Note: the PDK is modified. The flow below ran on ASAP7 with modified .lib files, in which the cells' delays, pin capacitances and power were randomly rescaled. The results are therefore not those of the original ASAP7. The other PDK files (.lef, .gds, wire RC) are unchanged.

[src/rtl/rvsteel_bus_arbiter.sv]
// rvsteel_bus_arbiter: round-robin sharing of the single system-bus manager port.
// Optional WAIT timeout (and its TIMEOUT_CYCLES parameter) exists only when
// RVSTEEL_BUS_ARBITER_TIMEOUT_EN is defined.
//
// state | meaning
// IDLE  | no owner, every output parked at zero
// ISSUE | owner's request on the bus, bus response still stale and ignored
// WAIT  | owner's request on the bus, completes on the matching response

module rvsteel_bus_arbiter #(
   parameter int NUM_MANAGERS = 2
`ifdef RVSTEEL_BUS_ARBITER_TIMEOUT_EN
   ,
   parameter int TIMEOUT_CYCLES = 255
`endif
) (
   input  logic                         clock,
   input  logic                         reset,
   input  logic [NUM_MANAGERS*32-1:0]   mgr_rw_address,
   output logic [NUM_MANAGERS*32-1:0]   mgr_read_data,
   input  logic [NUM_MANAGERS-1:0]      mgr_read_request,
   output logic [NUM_MANAGERS-1:0]      mgr_read_response,
   input  logic [NUM_MANAGERS*32-1:0]   mgr_write_data,
   input  logic [NUM_MANAGERS*4-1:0]    mgr_write_strobe,
   input  logic [NUM_MANAGERS-1:0]      mgr_write_request,
   output logic [NUM_MANAGERS-1:0]      mgr_write_response,
   output logic [31:0]                  bus_rw_address,
   input  logic [31:0]                  bus_read_data,
   output logic                         bus_read_request,
   input  logic                         bus_read_response,
   output logic [31:0]                  bus_write_data,
   output logic [3:0]                   bus_write_strobe,
   output logic                         bus_write_request,
   input  logic                         bus_write_response,
   output logic [NUM_MANAGERS-1:0]      grant
`ifdef RVSTEEL_BUS_ARBITER_TIMEOUT_EN
   ,
   output logic                         bus_timeout
`endif
);

   localparam int IDX_W = (NUM_MANAGERS > 1) ? $clog2(NUM_MANAGERS) : 1;

   typedef enum logic [1:0] {
      ST_IDLE,
      ST_ISSUE,
      ST_WAIT
   } state_t;

   state_t              state, state_next;
   logic [IDX_W-1:0]    owner, owner_next, owner_inc;
   logic [IDX_W-1:0]    rr_ptr, rr_next;
   logic [NUM_MANAGERS-1:0] req, req_others, owner_oh;
   logic [IDX_W:0]      pick_all, pick_oth;
   logic [31:0]         own_addr, own_wdata;
   logic [3:0]          own_strb;
   logic                own_rd, own_wr;
   logic                in_wait, busy;
   logic                done_rd, done_wr, tmo, done;

   // Returns {found, index} of the first candidate at or after start, wrapping.
   function automatic logic [IDX_W:0] rr_pick(input logic [IDX_W-1:0] start,
                                              input logic [NUM_MANAGERS-1:0] cand);
      logic [IDX_W:0]          res;
      logic [NUM_MANAGERS-1:0] sh;
      int                      idx;
      res = '0;
      for (int i = NUM_MANAGERS - 1; i >= 0; i--) begin
         idx = (int'(start) + i) % NUM_MANAGERS;
         sh  = cand >> idx;
         if (sh[0]) res = {1'b1, IDX_W'(idx)};
      end
      return res;
   endfunction

   assign req        = mgr_read_request | mgr_write_request;
   assign owner_oh   = NUM_MANAGERS'(1) << owner;
   assign req_others = req & ~owner_oh;
   assign owner_inc  = (owner == IDX_W'(NUM_MANAGERS - 1)) ? '0 : owner + IDX_W'(1);
   assign pick_all   = rr_pick(rr_ptr, req);
   assign pick_oth   = rr_pick(owner_inc, req_others);

   always_comb begin
      own_addr  = '0;
      own_wdata = '0;
      own_strb  = '0;
      own_rd    = 1'b0;
      own_wr    = 1'b0;
      for (int i = 0; i < NUM_MANAGERS; i++) begin
         if (owner == IDX_W'(i)) begin
            own_addr  = mgr_rw_address[i*32 +: 32];
            own_wdata = mgr_write_data[i*32 +: 32];
            own_strb  = mgr_write_strobe[i*4 +: 4];
            own_rd    = mgr_read_request[i];
            own_wr    = mgr_write_request[i];
         end
      end
   end

   assign in_wait = (state == ST_WAIT);
   assign busy    = !reset && (state != ST_IDLE);
   assign done_rd = in_wait && own_rd && bus_read_response;
   assign done_wr = in_wait && own_wr && bus_write_response;
   assign done    = done_rd || done_wr || tmo;

`ifdef RVSTEEL_BUS_ARBITER_TIMEOUT_EN
   logic [31:0] tmo_cnt;

   // Down-counter loaded while in ISSUE so it is fresh on the first WAIT cycle.
   always_ff @(posedge clock) begin
      if (reset) begin
         tmo_cnt <= '0;
      end else if (state == ST_ISSUE) begin
         tmo_cnt <= 32'(TIMEOUT_CYCLES);
      end else if (in_wait && !done && (tmo_cnt != '0)) begin
         tmo_cnt <= tmo_cnt - 32'd1;
      end
   end

   assign tmo         = in_wait && (tmo_cnt == '0) && !done_rd && !done_wr;
   assign bus_timeout = busy && tmo;
`else
   assign tmo = 1'b0;
`endif

   always_ff @(posedge clock) begin
      if (reset) begin
         state  <= ST_IDLE;
         owner  <= '0;
         rr_ptr <= '0;
      end else begin
         state  <= state_next;
         owner  <= owner_next;
         rr_ptr <= rr_next;
      end
   end

   always_comb begin
      state_next = state;
      owner_next = owner;
      rr_next    = rr_ptr;
      case (state)
         ST_IDLE: begin
            if (pick_all[IDX_W]) begin
               owner_next = pick_all[IDX_W-1:0];
               state_next = ST_ISSUE;
            end
         end
         ST_ISSUE: begin
            state_next = ST_WAIT;
         end
         ST_WAIT: begin
            if (done) begin
               rr_next = owner_inc;
               if (pick_oth[IDX_W]) begin
                  owner_next = pick_oth[IDX_W-1:0];
                  state_next = ST_ISSUE;
               end else begin
                  state_next = ST_IDLE;
               end
            end
         end
         default: begin
            state_next = ST_IDLE;
         end
      endcase
   end

   // Gating on reset keeps every output quiet for the whole reset window.
   always_comb begin
      grant              = '0;
      bus_rw_address     = '0;
      bus_write_data     = '0;
      bus_write_strobe   = '0;
      bus_read_request   = 1'b0;
      bus_write_request  = 1'b0;
      mgr_read_response  = '0;
      mgr_write_response = '0;
      mgr_read_data      = '0;
      if (busy) begin
         grant             = owner_oh;
         bus_rw_address    = own_addr;
         bus_write_data    = own_wdata;
         bus_write_strobe  = own_strb;
         bus_read_request  = own_rd && !tmo;
         bus_write_request = own_wr && !tmo;
         if (done_rd || (tmo && own_rd)) mgr_read_response  = owner_oh;
         if (done_wr || (tmo && own_wr)) mgr_write_response = owner_oh;
         for (int i = 0; i < NUM_MANAGERS; i++) begin
            if (done_rd && (owner == IDX_W'(i))) mgr_read_data[i*32 +: 32] = bus_read_data;
         end
      end
   end

endmodule

[config.mk]
export PLATFORM = asap7
export DESIGN_NAME = rvsteel_bus_arbiter
export DESIGN_NICKNAME = d
export VERILOG_FILES = /design/src/rtl/rvsteel_bus_arbiter.sv
export SDC_FILE = /design/constraint.sdc
export NUM_CORES = 1
export LEC_CHECK = 0
export ABC_AREA = 1
export BC_NLDM_LIB_FILES = /design/modified/asap7sc7p5t_AO_RVT_FF_nldm_211120.lib /design/modified/asap7sc7p5t_INVBUF_RVT_FF_nldm_220122.lib /design/modified/asap7sc7p5t_OA_RVT_FF_nldm_211120.lib /design/modified/asap7sc7p5t_SIMPLE_RVT_FF_nldm_211120.lib /design/modified/asap7sc7p5t_SEQ_RVT_FF_nldm_220123.lib
export BUFFER_PORTS_ARGS = -buffer_cell BUFx2_ASAP7_75t_R
export CORE_ASPECT_RATIO = 2
export CORE_MARGIN = 0.5
export CORE_UTILIZATION = 25
export CORNER = BC
export DETAILED_ROUTE_END_ITERATION = 10
export SLEW_MARGIN = 20
export SYNTH_ARGS = -nofsm -noshare
export SYNTH_HDL_FRONTEND = slang
export SYNTH_SLANG_ARGS = --single-unit
export TNS_END_PERCENT = 100
[constraint.sdc]
# times in ps, capacitances in fF
create_clock -name clock -period 162 [get_ports clock]
set_input_delay 16.2 -clock clock [delete_from_list [all_inputs] [get_ports clock]]
set_output_delay 16.2 -clock clock [all_outputs]
set_load 5 [all_outputs]
[asap7_excerpts/config.mk]
# Excerpt of asap7/config.mk
# A value set with ?= is a default, which the design's own settings replace.
export DONT_USE_CELLS          = *x1p*_ASAP7* *xp*_ASAP7*
export DONT_USE_CELLS          += SDF* ICG*
export MIN_ROUTING_LAYER       ?= M2
export MIN_CLK_ROUTING_LAYER   ?= M4
export MAX_ROUTING_LAYER       ?= M7
[asap7_excerpts/tech.lef]
# Excerpt of asap7/lef/asap7_tech_1x_201209.lef
LAYER M1
  TYPE ROUTING ;
  DIRECTION VERTICAL ;
  PITCH 0.036 ;
  WIDTH 0.018 ;
END M1
LAYER M2
  TYPE ROUTING ;
  DIRECTION HORIZONTAL ;
  WIDTH 0.018 ;
  PITCH 0.045 0.036 ;
END M2
LAYER M3
  TYPE ROUTING ;
  DIRECTION VERTICAL ;
  PITCH 0.036 ;
  WIDTH 0.018 ;
END M3
LAYER M4
  TYPE ROUTING ;
  DIRECTION HORIZONTAL ;
  PITCH 0.048 ;
  WIDTH 0.024 ;
END M4
LAYER M5
  TYPE ROUTING ;
  DIRECTION VERTICAL ;
  PITCH 0.048 ;
  WIDTH 0.024 ;
END M5
LAYER M6
  TYPE ROUTING ;
  DIRECTION HORIZONTAL ;
  PITCH 0.064 ;
  WIDTH 0.032 ;
END M6
LAYER M7
  TYPE ROUTING ;
  DIRECTION VERTICAL ;
  PITCH 0.064 ;
  WIDTH 0.032 ;
  TYPE ROUTING ;
  DIRECTION VERTICAL ;
END M7
# Excerpt of asap7/lef/asap7sc7p5t_28_R_1x_220121a.lef
SITE asap7sc7p5t
  CLASS CORE ;
  SIZE 0.054 BY 0.270 ;
END asap7sc7p5t
[asap7_excerpts/setRC.tcl]
# Excerpt of asap7/setRC.tcl
# Resistance in kohm and capacitance in fF, per um of wire. Final timing uses extracted values instead.
set_layer_rc -layer M2 -resistance 4.62311E-02 -capacitance 1.84542E-01
set_layer_rc -layer M3 -resistance 3.63251E-02 -capacitance 1.53955E-01
set_layer_rc -layer M4 -resistance 2.03083E-02 -capacitance 1.89434E-01
set_layer_rc -layer M5 -resistance 1.93005E-02 -capacitance 1.71593E-01
set_layer_rc -layer M6 -resistance 1.18619E-02 -capacitance 1.76146E-01
set_layer_rc -layer M7 -resistance 1.25311E-02 -capacitance 1.47030E-01
set_wire_rc -signal -resistance 3.23151E-02 -capacitance 1.73323E-01
set_wire_rc -clock -resistance 5.13971E-02 -capacitance 1.44549E-01
[asap7_excerpts/modified/cells.lib]
/* modified .lib: these are not the original PDK's values */
/* Excerpt of the modified library that the flow read. Cells: for some kinds of gate, the type with
   the most total area after synthesis (run 1). It also covers part of the worst setup path after
   synthesis (run 1). Delay tables are given for some arcs of that path, cut to the rows and columns
   near its slews and loads. The other tables are samples, cut to their first index points. Units
   and nominal conditions, the same in each file, are given once. Other cells, attributes and tables
   are omitted. */
/* /design/modified/asap7sc7p5t_AO_RVT_FF_nldm_211120.lib (modified) */
library (asap7sc7p5t_AO_RVT_FF_nldm_211120) {
  delay_model : table_lookup;
  capacitive_load_unit (1,ff);
  leakage_power_unit : "1pW";
  time_unit : "1ps";
  voltage_unit : "1V";
  nom_voltage : 0.77;
  lu_table_template (delay_template_7x7_x1) {
    variable_1 : input_net_transition;
    variable_2 : total_output_net_capacitance;
  }
  power_lut_template (power_template_7x7_x1) {
    variable_1 : input_transition_time;
    variable_2 : total_output_net_capacitance;
  }
  cell (AO21x2_ASAP7_75t_R) {
    area : 0.10206;
    pin (Y) {
      direction : output;
      function : "(A1 * A2) + (B)";
      timing () {
        related_pin : "A1";
        timing_sense : positive_unate;
        timing_type : combinational;
        cell_fall (delay_template_7x7_x1) {
          index_1 ("10, 20, 40");
          index_2 ("5.76, 11.52");
          values ( \
            "23.4434, 30.1067", \
            "26.3185, 32.8243", \
            "31.2449, 37.9401" \
          );
        }
      }
    }
    pin (A1) {
      direction : input;
      capacitance : 0.743562;
      rise_capacitance : 0.743562;
      fall_capacitance : 0.735488;
    }
    pin (A2) {
      direction : input;
      capacitance : 0.76267;
      rise_capacitance : 0.762578;
      fall_capacitance : 0.76267;
    }
    pin (B) {
      direction : input;
      capacitance : 0.762973;
      rise_capacitance : 0.754339;
      fall_capacitance : 0.762973;
    }
  }
  cell (AO22x2_ASAP7_75t_R) {
    area : 0.1458;
    leakage_power () {
      value : 57.9468;
    }
    pin (Y) {
      direction : output;
      function : "(A1 * A2) + (B1 * B2)";
      internal_power () {
        related_pin : "B2";
        when : "(!A1 * !A2 * B1)";
        rise_power (power_template_7x7_x1) {
          index_1 ("5, 10");
          index_2 ("1.44, 2.88");
          values ( \
            "0.294407, 0.307096", \
            "0.285094, 0.297039" \
          );
        }
      }
    }
    pin (A1) {
      direction : input;
      capacitance : 0.687245;
      rise_capacitance : 0.687245;
      fall_capacitance : 0.686816;
    }
    pin (A2) {
      direction : input;
      capacitance : 0.746932;
      rise_capacitance : 0.738007;
      fall_capacitance : 0.746932;
    }
    pin (B1) {
      direction : input;
      capacitance : 0.731257;
      rise_capacitance : 0.731257;
      fall_capacitance : 0.722204;
    }
    pin (B2) {
      direction : input;
      capacitance : 0.778519;
      rise_capacitance : 0.778519;
      fall_capacitance : 0.778476;
    }
  }
}
/* /design/modified/asap7sc7p5t_INVBUF_RVT_FF_nldm_220122.lib (modified) */
library (asap7sc7p5t_INVBUF_RVT_FF_nldm_211120) {
  lu_table_template (delay_template_7x7_x1) {
    variable_1 : input_net_transition;
    variable_2 : total_output_net_capacitance;
  }
  power_lut_template (power_template_7x7_x1) {
    variable_1 : input_transition_time;
    variable_2 : total_output_net_capacitance;
  }
  cell (BUFx12f_ASAP7_75t_R) {
    area : 0.26244;
    leakage_power () {
      value : 339.209;
    }
    pin (Y) {
      direction : output;
      function : "A";
      internal_power () {
        related_pin : "A";
        rise_power (power_template_7x7_x1) {
          index_1 ("5, 10, 20");
          index_2 ("5.76, 11.52");
          values ( \
            "1.99279, 2.06513", \
            "1.95253, 2.01423", \
            "1.94325, 1.98861" \
          );
        }
      }
    }
    pin (A) {
      direction : input;
      capacitance : 2.93998;
      rise_capacitance : 2.93998;
      fall_capacitance : 2.93451;
    }
  }
  cell (BUFx4f_ASAP7_75t_R) {
    area : 0.11664;
    pin (Y) {
      direction : output;
      function : "A";
      timing () {
        related_pin : "A";
        timing_sense : positive_unate;
        timing_type : combinational;
        cell_rise (delay_template_7x7_x1) {
          index_1 ("5, 10");
          index_2 ("5.76, 11.52");
          values ( \
            "10.2727, 13.1319", \
            "11.3197, 14.1998" \
          );
        }
      }
    }
    pin (A) {
      direction : input;
      capacitance : 1.23164;
      rise_capacitance : 1.23164;
      fall_capacitance : 1.23101;
    }
  }
  cell (INVx1_ASAP7_75t_R) {
    area : 0.04374;
    leakage_power () {
      value : 14.6773;
    }
    pin (Y) {
      direction : output;
      function : "!A";
      timing () {
        related_pin : "A";
        timing_sense : negative_unate;
        timing_type : combinational;
        cell_rise (delay_template_7x7_x1) {
          index_1 ("5, 10");
          index_2 ("0.72, 1.44");
          values ( \
            "2.98587, 4.12121", \
            "3.83558, 5.088" \
          );
        }
      }
    }
    pin (A) {
      direction : input;
      capacitance : 0.868319;
      rise_capacitance : 0.868271;
      fall_capacitance : 0.868319;
    }
  }
}
/* /design/modified/asap7sc7p5t_OA_RVT_FF_nldm_211120.lib (modified) */
library (asap7sc7p5t_OA_RVT_FF_nldm_211120) {
  lu_table_template (delay_template_7x7_x1) {
    variable_1 : input_net_transition;
    variable_2 : total_output_net_capacitance;
  }
  cell (OA21x2_ASAP7_75t_R) {
    area : 0.10206;
    leakage_power () {
      value : 65.1162;
    }
    pin (Y) {
      direction : output;
      function : "(A1 * B) + (A2 * B)";
      timing () {
        related_pin : "A1";
        timing_sense : positive_unate;
        timing_type : combinational;
        cell_rise (delay_template_7x7_x1) {
          index_1 ("5, 10");
          index_2 ("1.44, 2.88, 5.76");
          values ( \
            "15.3067, 17.7833, 22.0255", \
            "16.737, 19.2141, 23.453" \
          );
        }
      }
    }
    pin (A1) {
      direction : input;
      capacitance : 0.649275;
      rise_capacitance : 0.640626;
      fall_capacitance : 0.649275;
    }
    pin (A2) {
      direction : input;
      capacitance : 0.680915;
      rise_capacitance : 0.680915;
      fall_capacitance : 0.680842;
    }
    pin (B) {
      direction : input;
      capacitance : 0.668137;
      rise_capacitance : 0.668137;
      fall_capacitance : 0.660715;
    }
  }
}
/* /design/modified/asap7sc7p5t_SIMPLE_RVT_FF_nldm_211120.lib (modified) */
library (asap7sc7p5t_SIMPLE_RVT_FF_nldm_250407) {
  lu_table_template (delay_template_7x7) {
    variable_1 : input_net_transition;
    variable_2 : total_output_net_capacitance;
  }
  power_lut_template (power_template_7x7) {
    variable_1 : input_transition_time;
    variable_2 : total_output_net_capacitance;
  }
  cell (AND3x1_ASAP7_75t_R) {
    area : 0.08748;
    pin (Y) {
      direction : output;
      function : "(A * B * C)";
      timing () {
        related_pin : "C";
        timing_sense : positive_unate;
        timing_type : combinational;
        cell_rise (delay_template_7x7) {
          index_1 ("5, 10");
          index_2 ("1.44, 2.88, 5.76");
          values ( \
            "16.9759, 20.8047, 27.684", \
            "17.5477, 21.3787, 28.2514" \
          );
        }
      }
    }
    pin (A) {
      direction : input;
      capacitance : 0.842785;
      rise_capacitance : 0.841624;
      fall_capacitance : 0.842785;
    }
    pin (B) {
      direction : input;
      capacitance : 0.790057;
      rise_capacitance : 0.790057;
      fall_capacitance : 0.775646;
    }
    pin (C) {
      direction : input;
      capacitance : 0.832588;
      rise_capacitance : 0.832588;
      fall_capacitance : 0.817187;
    }
  }
  cell (AND3x4_ASAP7_75t_R) {
    area : 0.20412;
    cell_leakage_power : 101.073;
    leakage_power () {
      value : 101.073;
    }
    pin (Y) {
      direction : output;
      function : "(A * B * C)";
      internal_power () {
        related_pin : "C";
        rise_power (power_template_7x7) {
          index_1 ("5, 10, 20");
          index_2 ("2.88, 5.76");
          values ( \
            "0.976165, 0.996086", \
            "0.968381, 0.989129", \
            "0.959276, 0.976379" \
          );
        }
      }
    }
    pin (A) {
      direction : input;
      capacitance : 1.39999;
      rise_capacitance : 1.39737;
      fall_capacitance : 1.39999;
    }
    pin (B) {
      direction : input;
      capacitance : 1.34252;
      rise_capacitance : 1.34252;
      fall_capacitance : 1.30087;
    }
    pin (C) {
      direction : input;
      capacitance : 1.38829;
      rise_capacitance : 1.38829;
      fall_capacitance : 1.34521;
    }
  }
  cell (NAND2x1_ASAP7_75t_R) {
    area : 0.08748;
    cell_leakage_power : 32.8603;
    leakage_power () {
      value : 32.8603;
    }
    pin (Y) {
      direction : output;
      function : "(!A) + (!B)";
      timing () {
        related_pin : "A";
        timing_sense : negative_unate;
        timing_type : combinational;
        cell_rise (delay_template_7x7) {
          index_1 ("5, 10, 20");
          index_2 ("0.72, 1.44, 2.88");
          values ( \
            "7.057, 8.87905, 12.4209", \
            "8.54852, 10.3815, 13.9474", \
            "11.1878, 13.3687, 17.0752" \
          );
        }
      }
    }
    pin (A) {
      direction : input;
      capacitance : 1.2732;
      rise_capacitance : 1.2732;
      fall_capacitance : 1.23347;
    }
    pin (B) {
      direction : input;
      capacitance : 1.27505;
      rise_capacitance : 1.27315;
      fall_capacitance : 1.27505;
    }
  }
  cell (NOR2x1_ASAP7_75t_R) {
    area : 0.08748;
    cell_leakage_power : 40.3682;
    leakage_power () {
      value : 40.3682;
    }
    pin (Y) {
      direction : output;
      function : "(!A * !B)";
    }
    pin (A) {
      direction : input;
      capacitance : 1.32912;
      rise_capacitance : 1.28436;
      fall_capacitance : 1.32912;
    }
    pin (B) {
      direction : input;
      capacitance : 1.34711;
      rise_capacitance : 1.34711;
      fall_capacitance : 1.34472;
    }
  }
  cell (NOR2x2_ASAP7_75t_R) {
    area : 0.1458;
    pin (Y) {
      direction : output;
      function : "(!A * !B)";
      timing () {
        related_pin : "B";
        timing_sense : negative_unate;
        timing_type : combinational;
        cell_rise (delay_template_7x7) {
          index_1 ("20, 40");
          index_2 ("1.44, 2.88");
          values ( \
            "6.57284, 8.54705", \
            "8.26603, 10.8252" \
          );
        }
      }
    }
    pin (A) {
      direction : input;
      capacitance : 2.57214;
      rise_capacitance : 2.48731;
      fall_capacitance : 2.57214;
    }
    pin (B) {
      direction : input;
      capacitance : 2.71643;
      rise_capacitance : 2.71643;
      fall_capacitance : 2.71128;
    }
  }
}
/* /design/modified/asap7sc7p5t_SEQ_RVT_FF_nldm_220123.lib (modified) */
library (asap7sc7p5t_SEQ_RVT_FF_nldm_220123) {
  lu_table_template (delay_template_7x7) {
    variable_1 : input_net_transition;
    variable_2 : total_output_net_capacitance;
  }
  cell (DFFHQNx1_ASAP7_75t_R) {
    area : 0.2916;
    leakage_power () {
      value : 126.586;
    }
    pin (QN) {
      direction : output;
      function : "IQN";
      timing () {
        related_pin : "CLK";
        timing_sense : non_unate;
        timing_type : rising_edge;
        cell_fall (delay_template_7x7) {
          index_1 ("5, 10, 20");
          index_2 ("2.88, 5.76");
          values ( \
            "24.108, 29.2468", \
            "24.9951, 30.1333", \
            "26.5668, 31.7067" \
          );
        }
      }
    }
    pin (CLK) {
      direction : input;
      capacitance : 0.673393;
      rise_capacitance : 0.667509;
      fall_capacitance : 0.673393;
    }
    pin (D) {
      direction : input;
      capacitance : 0.801542;
      rise_capacitance : 0.801542;
      fall_capacitance : 0.79884;
    }
    ff (IQN,IQNN) {
      clocked_on : "CLK";
      next_state : "!D";
    }
  }
}
Results with the modified .lib:
Cells and area after synthesis (run 1), for the excerpt's cell types
Cells by type: AND3x4 (number 60, area 12.247 um^2); AO22x2 (number 46, area 6.707 um^2); BUFx12f (number 7, area 1.837 um^2); NOR2x1 (number 16, area 1.400 um^2); DFFHQNx1 (number 4, area 1.166 um^2); NOR2x2 (number 7, area 1.021 um^2); BUFx4f (number 6, area 0.700 um^2); INVx1 (number 14, area 0.612 um^2); AND3x1 (number 6, area 0.525 um^2); OA21x2 (number 3, area 0.306 um^2); NAND2x1 (number 2, area 0.175 um^2); AO21x2 (number 1, area 0.102 um^2); types not in the excerpt (13) (number 51, area 6.094 um^2); all cells (number 223, area 32.892 um^2).

Cell delays on the worst setup path before layout (run 1)
No wires, ideal clock.

Kind: register to output. Launch clock arrival: 0.0 ps.

Arc by arc: DFFHQNx1 (timing arc CLK to QN, edge in and out rise to fall, input transition 0.0 ps, output load 3.61 fF, cell delay 24.5 ps); AO21x2 (timing arc A1 to Y, edge in and out fall to fall, input transition 16.3 ps, output load 8.96 fF, cell delay 28.9 ps); NOR2x2 (timing arc B to Y, edge in and out fall to rise, input transition 24.0 ps, output load 2.81 fF, cell delay 8.9 ps); BUFx6f (timing arc A to Y, edge in and out rise to rise, input transition 11.4 ps, output load 9.33 fF, cell delay 11.6 ps); BUFx4f (timing arc A to Y, edge in and out rise to rise, input transition 8.9 ps, output load 7.45 fF, cell delay 11.9 ps); AND3x1 (timing arc C to Y, edge in and out rise to rise, input transition 10.0 ps, output load 5.00 fF, cell delay 26.4 ps).

Arrival time: 112.3 ps. Required time: 145.8 ps. Slack: 33.5 ps.

Results with the modified .lib:
==> results.sh, run 1 <==
export IMPL_net_switching_power_w=0.000552
export IMPL_synth_fa_ha_area_frac=0
export IMPL_wl_per_cell_um=1.95
export IMPL_failed_checks="negative setup slack"
export IMPL_min_delay_path_class="input pin to flip-flop"
export IMPL_drc_errors=0
export IMPL_intPower_w=0.000851
export IMPL_boundaryPins=316
export IMPL_gr_total_overflow=0
export IMPL_clockPowerShare=0.063
export IMPL_fp_coreArea_um2=128
export IMPL_synth_area_um2=32.9
export IMPL_viasPerCell=5.86
export IMPL_max_slew_worst_pin_slew_ps=27.0
export IMPL_first_pass_iters=3
export IMPL_synth_simple_area_share=0.499
export IMPL_finalSetupViolCount=3
export IMPL_fin_hold_ws_ps=5.89
export IMPL_wl_um=1310
export IMPL_clock_skew_ps=0.662
export IMPL_via_count=3957
export IMPL_worst_slew_margin_rel=0.916
export IMPL_drv_cap=0
export IMPL_peakVddDrop_v=0.00362
export IMPL_criticalPathCategory="flip-flop to primary output"
export IMPL_finalSetupTns_ps=-0.882
export IMPL_crit_fanout=13
export IMPL_grt_pass1_vias=4056
export IMPL_grt_util_all_layers=0.0906
export IMPL_grt_pass1_wl_um=1840
export IMPL_std_cell_rows=59
export IMPL_maxSlewViolCount=0
export IMPL_die_height_um=17.2
export IMPL_synth_compound_area_share=0.314
export IMPL_die_area_um2=157
export IMPL_synth_area_leaders="AND3x4 37%, AO22x2 20%, AO22x1 8.8%, BUFx12f 5.6%, NOR2x1 4.3%"
export IMPL_root_buffer="BUFx4"
export IMPL_p_comb_frac=0.886
export IMPL_cts_tree="built"
export IMPL_syn_avg_cell_area_um2=0.147
export IMPL_clk_pin_slew_ps=6
export IMPL_synth_cells=223
export IMPL_clk_insertion_delay_late_ps=23
export IMPL_synth_xor_xnor_area_share=0
export IMPL_setup_ws_ps=-0.427
export IMPL_critical_path_arrival_ps=146
export IMPL_cts_max_path_buffers=2
export IMPL_grt_max_degree=23
export IMPL_p_leak_nw=31.8
export IMPL_period_share=1.00
export IMPL_switching_share=0.393
export IMPL_nets=735
export IMPL_synth_comb_area_leader="simple AND/OR/NAND/NOR gates"
export IMPL_synth_cell_types=25
export IMPL_pwr_density_cell_nw_per_um2=21200
export IMPL_hpwl_um=1050
export IMPL_numPortBuffers=315
export IMPL_yosysWarnings=1
export IMPL_grt_setup_unrepaired="true"
export IMPL_fmax_mhz=6160
export IMPL_n_fill_cell=680
export IMPL_endpoint_kind="primary output"
export IMPL_drtIter0Drc=34
export IMPL_p_seq_frac=0.051
export IMPL_h_tree_depth=1
export IMPL_dieWidth_um=9.11
export IMPL_yosysTopAreaCell="AND3x4"
export IMPL_cts_buffers=3
export IMPL_area_growth_pct=102
export IMPL_yosysSeqAreaShare=0.0355
export IMPL_layout_min_cycle_time_ps=162
export IMPL_initial_utilization=0.257
export IMPL_drive_gt1_frac=0.894
export IMPL_syn_num_nets=399
export IMPL_critPathRequiredTime_ps=146
export IMPL_clock_sinks=4
export IMPL_gp_congestion=0.573
export IMPL_ys_seq_elements=4
export IMPL_synth_top_area_share=0.372
export IMPL_final_hold_viol_count=0
export IMPL_holdBufCountCts=0
export IMPL_diodes=0
export IMPL_status="finished, violations left"
export IMPL_ant_nets=0
export IMPL_worst_setup_path_start_kind="flip-flop"
cell families after synthesis:
| kind of cell | count (synthesis) |
|---|---|
| compound gates | 75 |
| flops | 4 |
| buf+inv | 46 |
| simple gates | 98 |
through the flow:
step	worst slack (ps)	area (µm²)	power, W	instances	utilization
4_1_cts	-2.08	61.4	0.00124	657	0.479
3_3_place_gp	15.3	57.1	0.00101	646	0.446
2_1_floorplan	33.5	32.9	0.000715	223	-
6_report	-0.427	66.3	0.00140	675	0.517
3_5_place_dp	14.4	57.1	0.00101	646	0.446
5_1_grt	-4.42	66.3	0.00143	675	0.517
worst max-delay path, cell delays in order, from the launching register on:
cell and delay [ps]:
DFFHQNx1 25, AO21x2 26, NOR2x2 12, BUFx6f 14
BUFx12f 11, AO22x2 19, BUFx6f 10
power groups by stage:
stage / registers, W / logic (W) / clock network (W)
CTS: 0.0000745 / 0.00108 / 0.0000890
floorplan: 0.0000693 / 0.000645 / 0
global placement: 0.0000749 / 0.000937 / 0
finish: 0.0000718 / 0.00124 / 0.0000887
detailed placement: 0.0000751 / 0.000940 / 0
global route: 0.0000720 / 0.00127 / 0.0000908
cells in the mapped netlist (all sizes together):
cell / instances
DFFHQN: 4
BUF: 30
AOI21: 1
AO22: 68
OAI21: 1
NOR3: 4
NAND3: 1
NAND2: 2
INV: 16
NOR2: 23
AND3: 66
AO21: 2
OA21: 3
AND2: 2
state kept, by name, indices dropped and copies added, names as in the netlist:
register and count:
owner 1, state 2, rr_ptr 1
timing repair:
action / CTS / global route
resized for setup: 121 / 84
setup buffers: 5 / 11
pin swaps: 6 / 39
gates cloned: 3 / 7
endpoints found under the setup margin: 125 / 134
path summary, 6_finish.rpt:
| kind | start | end | slack, ps | depth (start not counted) |
|---|---|---|---|---|
| worst max-delay path | state[0]$_SDFFE_PP0P_ | bus_rw_address[15] | -0.4 | 6 |
| worst min-delay path | reset | owner$_SDFFE_PP0P_ | 6 | 2 |
| worst max register to register | state[0]$_SDFFE_PP0P_ | owner$_SDFFE_PP0P_ | 33 | 9 |
| worst min register to register | state[1]$_SDFFE_PP0P_ | state[1]$_SDFFE_PP0P_ | 43 | 2 |
layer usage:
layer	wire length, µm	vias to the layer above	global-route usage
M1	-	1506	-
M2	379	1920	0.166
M3	651	371	0.195
M4	176	160	0.0325
M5	105	0	0.0451
M6	0	0	0
M7	0	-	0
layout by cell type (no fill, tap or decap), drive strengths merged:
master,n
BUF,363
AO22,68
AND3,66
NOR2,24
INV,16
NOR3,4
DFFHQN,4
OA21,3
AO21,2
NAND2,2
AND2,2
NAND3,1
AOI21,1
OAI21,1
layout make-up:
class / instances / area (µm²) / area share
Timing Repair Buffer: 360 / 33.5 / 0.505
Multi-Input combinational cell: 174 / 27.1 / 0.409
Tap cell: 118 / 3.44 / 0.0519
Sequential cell: 4 / 1.18 / 0.0178
Inverter: 16 / 0.744 / 0.0112
Clock buffer: 3 / 0.306 / 0.00462
Note: power is estimated with default switching activity, not from simulation.
==> run 2: changes to the inputs <==
--- a/config.mk
+++ b/config.mk
@@ -5,7 +5,8 @@
 export SDC_FILE = /design/constraint.sdc
 export NUM_CORES = 1
 export LEC_CHECK = 0
-export ABC_AREA = 1
+export ABC_AREA = 0
+export ABC_CLOCK_PERIOD_IN_PS = 162
 export BC_NLDM_LIB_FILES = /design/modified/asap7sc7p5t_AO_RVT_FF_nldm_211120.lib /design/modified/asap7sc7p5t_INVBUF_RVT_FF_nldm_220122.lib /design/modified/asap7sc7p5t_OA_RVT_FF_nldm_211120.lib /design/modified/asap7sc7p5t_SIMPLE_RVT_FF_nldm_211120.lib /design/modified/asap7sc7p5t_SEQ_RVT_FF_nldm_220123.lib
 export BUFFER_PORTS_ARGS = -buffer_cell BUFx2_ASAP7_75t_R
 export CORE_ASPECT_RATIO = 2
Results with the modified .lib:
==> run 2 against run 1 <==
  * The flow still finishes with violations (negative setup slack)
  * Maximum frequency down 3.6%
  * Clock power down 1%
  * Final area about the same
  * Core utilization up 2.3 points
  * Clock skew down 0.076 ps
  * Setup slack worse by 6.1 ps
==> results.sh, run 2 <==
export IMPL_status="finished, violations left"
export IMPL_failed_checks="negative setup slack"
export IMPL_gr_total_overflow=0
export IMPL_hp_start="reset"
export IMPL_top_regs="state x2, owner x1, rr_ptr x1"
export IMPL_first_pass_iters=3
export IMPL_n_fill_cell=629
export IMPL_die_height_um=16.8
export IMPL_peakVddDrop_v=0.00509
export IMPL_worst_slew_margin_rel=0.823
export IMPL_wl_m4_um=292
export IMPL_wl_um=1360
export IMPL_synth_area_leaders="AND2x2 58%, AO21x1 19%, BUFx2 5.2%, DFFHQNx1 3.7%, AND2x4 1.4%"
export IMPL_reg2reg_depth=6
export IMPL_setup_ws_ps=-6.49
export IMPL_grt_util_all_layers=0.104
export IMPL_nets=834
export IMPL_worst_setup_path_start_kind="flip-flop"
export IMPL_std_cell_rows=58
export IMPL_cts_max_path_buffers=2
export IMPL_drtIter0Drc=71
export IMPL_drv_cap=0
export IMPL_synth_cells=340
export IMPL_max_slew_worst_pin_slew_ps=56.8
export IMPL_dp_cells=759
export IMPL_via_count=4189
export IMPL_syn_avg_cell_area_um2=0.0916
export IMPL_criticalPathCategory="flip-flop to primary output"
export IMPL_numPortBuffers=315
export IMPL_grt_pass1_vias=4205
export IMPL_h_tree_depth=1
export IMPL_critPathRequiredTime_ps=146
export IMPL_synthArstFlopShare=0
export IMPL_period_share=1.04
export IMPL_ys_seq_elements=4
export IMPL_initial_utilization=0.254
export IMPL_layout_commonest_cell="BUFx2"
export IMPL_die_area_um2=149
export IMPL_r2r_slack_ps=26
export IMPL_critPathLaunch="state[1]$_SDFFE_PP0P_"
export IMPL_layout_min_cycle_time_ps=168
export IMPL_area_growth_pct=113
export IMPL_final_cell_mix="251 x BUFx2, 153 x AND2x2, 72 x BUFx6f, 69 x AO21x1, 55 x AND2x4"
export IMPL_viasPerCell=5.43
export IMPL_clockPowerShare=0.086
export IMPL_p_seq_frac=0.062
export IMPL_p_comb_frac=0.853
export IMPL_clk_insertion_delay_late_ps=23
export IMPL_dieWidth_um=8.89
export IMPL_min_delay_path_class="input pin to flip-flop"
export IMPL_critical_path_arrival_ps=152
export IMPL_grt_max_degree=55
export IMPL_hpwl_um=1030
export IMPL_clock_skew_ps=0.585
export IMPL_synth_top_area_share=0.576
export IMPL_m3_wirelength_um=579
export IMPL_root_buffer="BUFx4"
export IMPL_yosysTopAreaCell="AND2x2"
export IMPL_maxSlewViolCount=0
export IMPL_fin_total_pwr_w=0.00102
export IMPL_largest_register="state"
export IMPL_whs_path_depth=3
export IMPL_fin_util=0.540
export IMPL_ant_nets=0
export IMPL_finalSetupViolCount=63
export IMPL_clk_pin_slew_ps=6
export IMPL_boundaryPins=316
export IMPL_wirelength_m2_um=444
export IMPL_fp_coreArea_um2=123
export IMPL_intPower_w=0.000619
export IMPL_ys_flop_type="DFFHQNx1"
export IMPL_p_leak_nw=36.0
export IMPL_cts_tree="built"
export IMPL_final_cell_count_no_fill=772
export IMPL_drive_gt1_frac=0.863
export IMPL_net_switching_power_w=0.000405
export IMPL_min_to="owner$_SDFFE_PP0P_"
export IMPL_fmax_mhz=5940
export IMPL_grt_setup_unrepaired="true"
export IMPL_cts_buffers=3
export IMPL_gp_congestion=0.593
export IMPL_r2r_end="owner$_SDFFE_PP0P_"
export IMPL_switching_share=0.395
export IMPL_largest_reg_flops=2
export IMPL_dp_slack_ps=14.8
export IMPL_yosysMostFrequentCell="AND2x2"
export IMPL_grt_pass1_wl_um=2020
export IMPL_yosysSeqAreaShare=0.0375
export IMPL_drc_errors=0
export IMPL_syn_num_nets=516
export IMPL_reg2reg_from="owner$_SDFFE_PP0P_"
export IMPL_synthTopCellsByCount="205 x AND2x2, 69 x AO21x1, 22 x BUFx2"
export IMPL_diodes=0
export IMPL_synth_cell_types=24
export IMPL_holdBufCountCts=0
export IMPL_yosysWarnings=1
export IMPL_endpoint_kind="primary output"
export IMPL_clock_sinks=4
export IMPL_final_hold_viol_count=0
export IMPL_synth_area_um2=31.1
export IMPL_wl_per_cell_um=1.76
export IMPL_crit_fanout=11
export IMPL_pwr_density_cell_nw_per_um2=15500
## run 2: cell types whose count changed after synthesis, moves of 11 or more
cell / previous run / this run
AND2x2: 1 / 205
AND3x4: 60 / 2
AO21x1: 1 / 69
AO22x1: 22 / 0
AO22x2: 46 / 0
BUFx2: 4 / 22
INVx1: 14 / 3
NOR2x1: 16 / 2
## run 2: worst max-delay path, stage by stage (launching register included)
cell	delay, ps
DFFHQNx1	24
INVx2	5
OA21x2	22
AND2x4	16
AND3x4	21
BUFx12f	11
AND2x4	14
BUFx6f	9
## run 2: worst max path at each step
stage | endpoint | slack (ps) | depth (start not counted)
after floorplan | mgr_read_data[23] | 13 | 7
final | mgr_read_data[16] | -6 | 7
after global placement | bus_write_data[4] | 16 | 5
after detailed placement | mgr_read_data[7] | 15 | 7
after global routing | mgr_read_data[8] | -9 | 7
after CTS | mgr_read_data[7] | -4 | 7
## run 2: timing repair
action	CTS	global route
gates resized for setup	186	32
pin swaps	15	22
setup buffers	5	2
gates cloned	2	1
endpoints found under the hold margin	0	0
endpoints found under the setup margin	127	130
## run 2: metal layers
metal	GRT usage	up-vias	share of wire
M1	-	1716	-
M3	0.199	434	0.43
M6	0	0	0
M2	0.215	1972	0.33
M4	0.0794	67	0.22
M7	0	-	0
M5	0.0188	0	0.028
## run 2: cells by family (layout without fill, tap and decap cells)
group                  Yosys count  after routing  share of synthesized area
flip-flops                       4              4                     0.0375
AO/OA/AOI/OAI                   80             80                      0.237
AND/OR/NAND/NOR                222            222                      0.638
buffers and inverters           34            350                     0.0876
## run 2: layout make-up
class,count,area (µm²),area share
timing repair buffer,343,30.9,0.467
multi-input combinational,302,30.3,0.457
tap,116,3.38,0.0511
sequential,4,1.18,0.0178
clock buffer,3,0.306,0.00462
inverter,4,0.190,0.00286
## run 2: stage by stage
step | instance area (µm²) | setup TNS [ps] | hold WS (ps)
after global routing | 66.3 | -506 | 15.2
after detailed placement | 56.8 | 0 | 37.6
after global placement | 56.8 | 0 | 38.0
after CTS | 64.5 | -109 | 14.7
after floorplan | 31.1 | 0 | 23.6
final | 66.3 | -250 | 14.9
## run 2: power by group through the flow
stage	clock network, W	registers (W)	logic, W
after floorplan	0	0.0000641	0.000560
after global placement	0	0.0000641	0.000833
after detailed placement	0	0.0000641	0.000833
after CTS	0.0000877	0.0000633	0.000861
after global routing	0.0000897	0.0000634	0.000901
final	0.0000878	0.0000631	0.000874
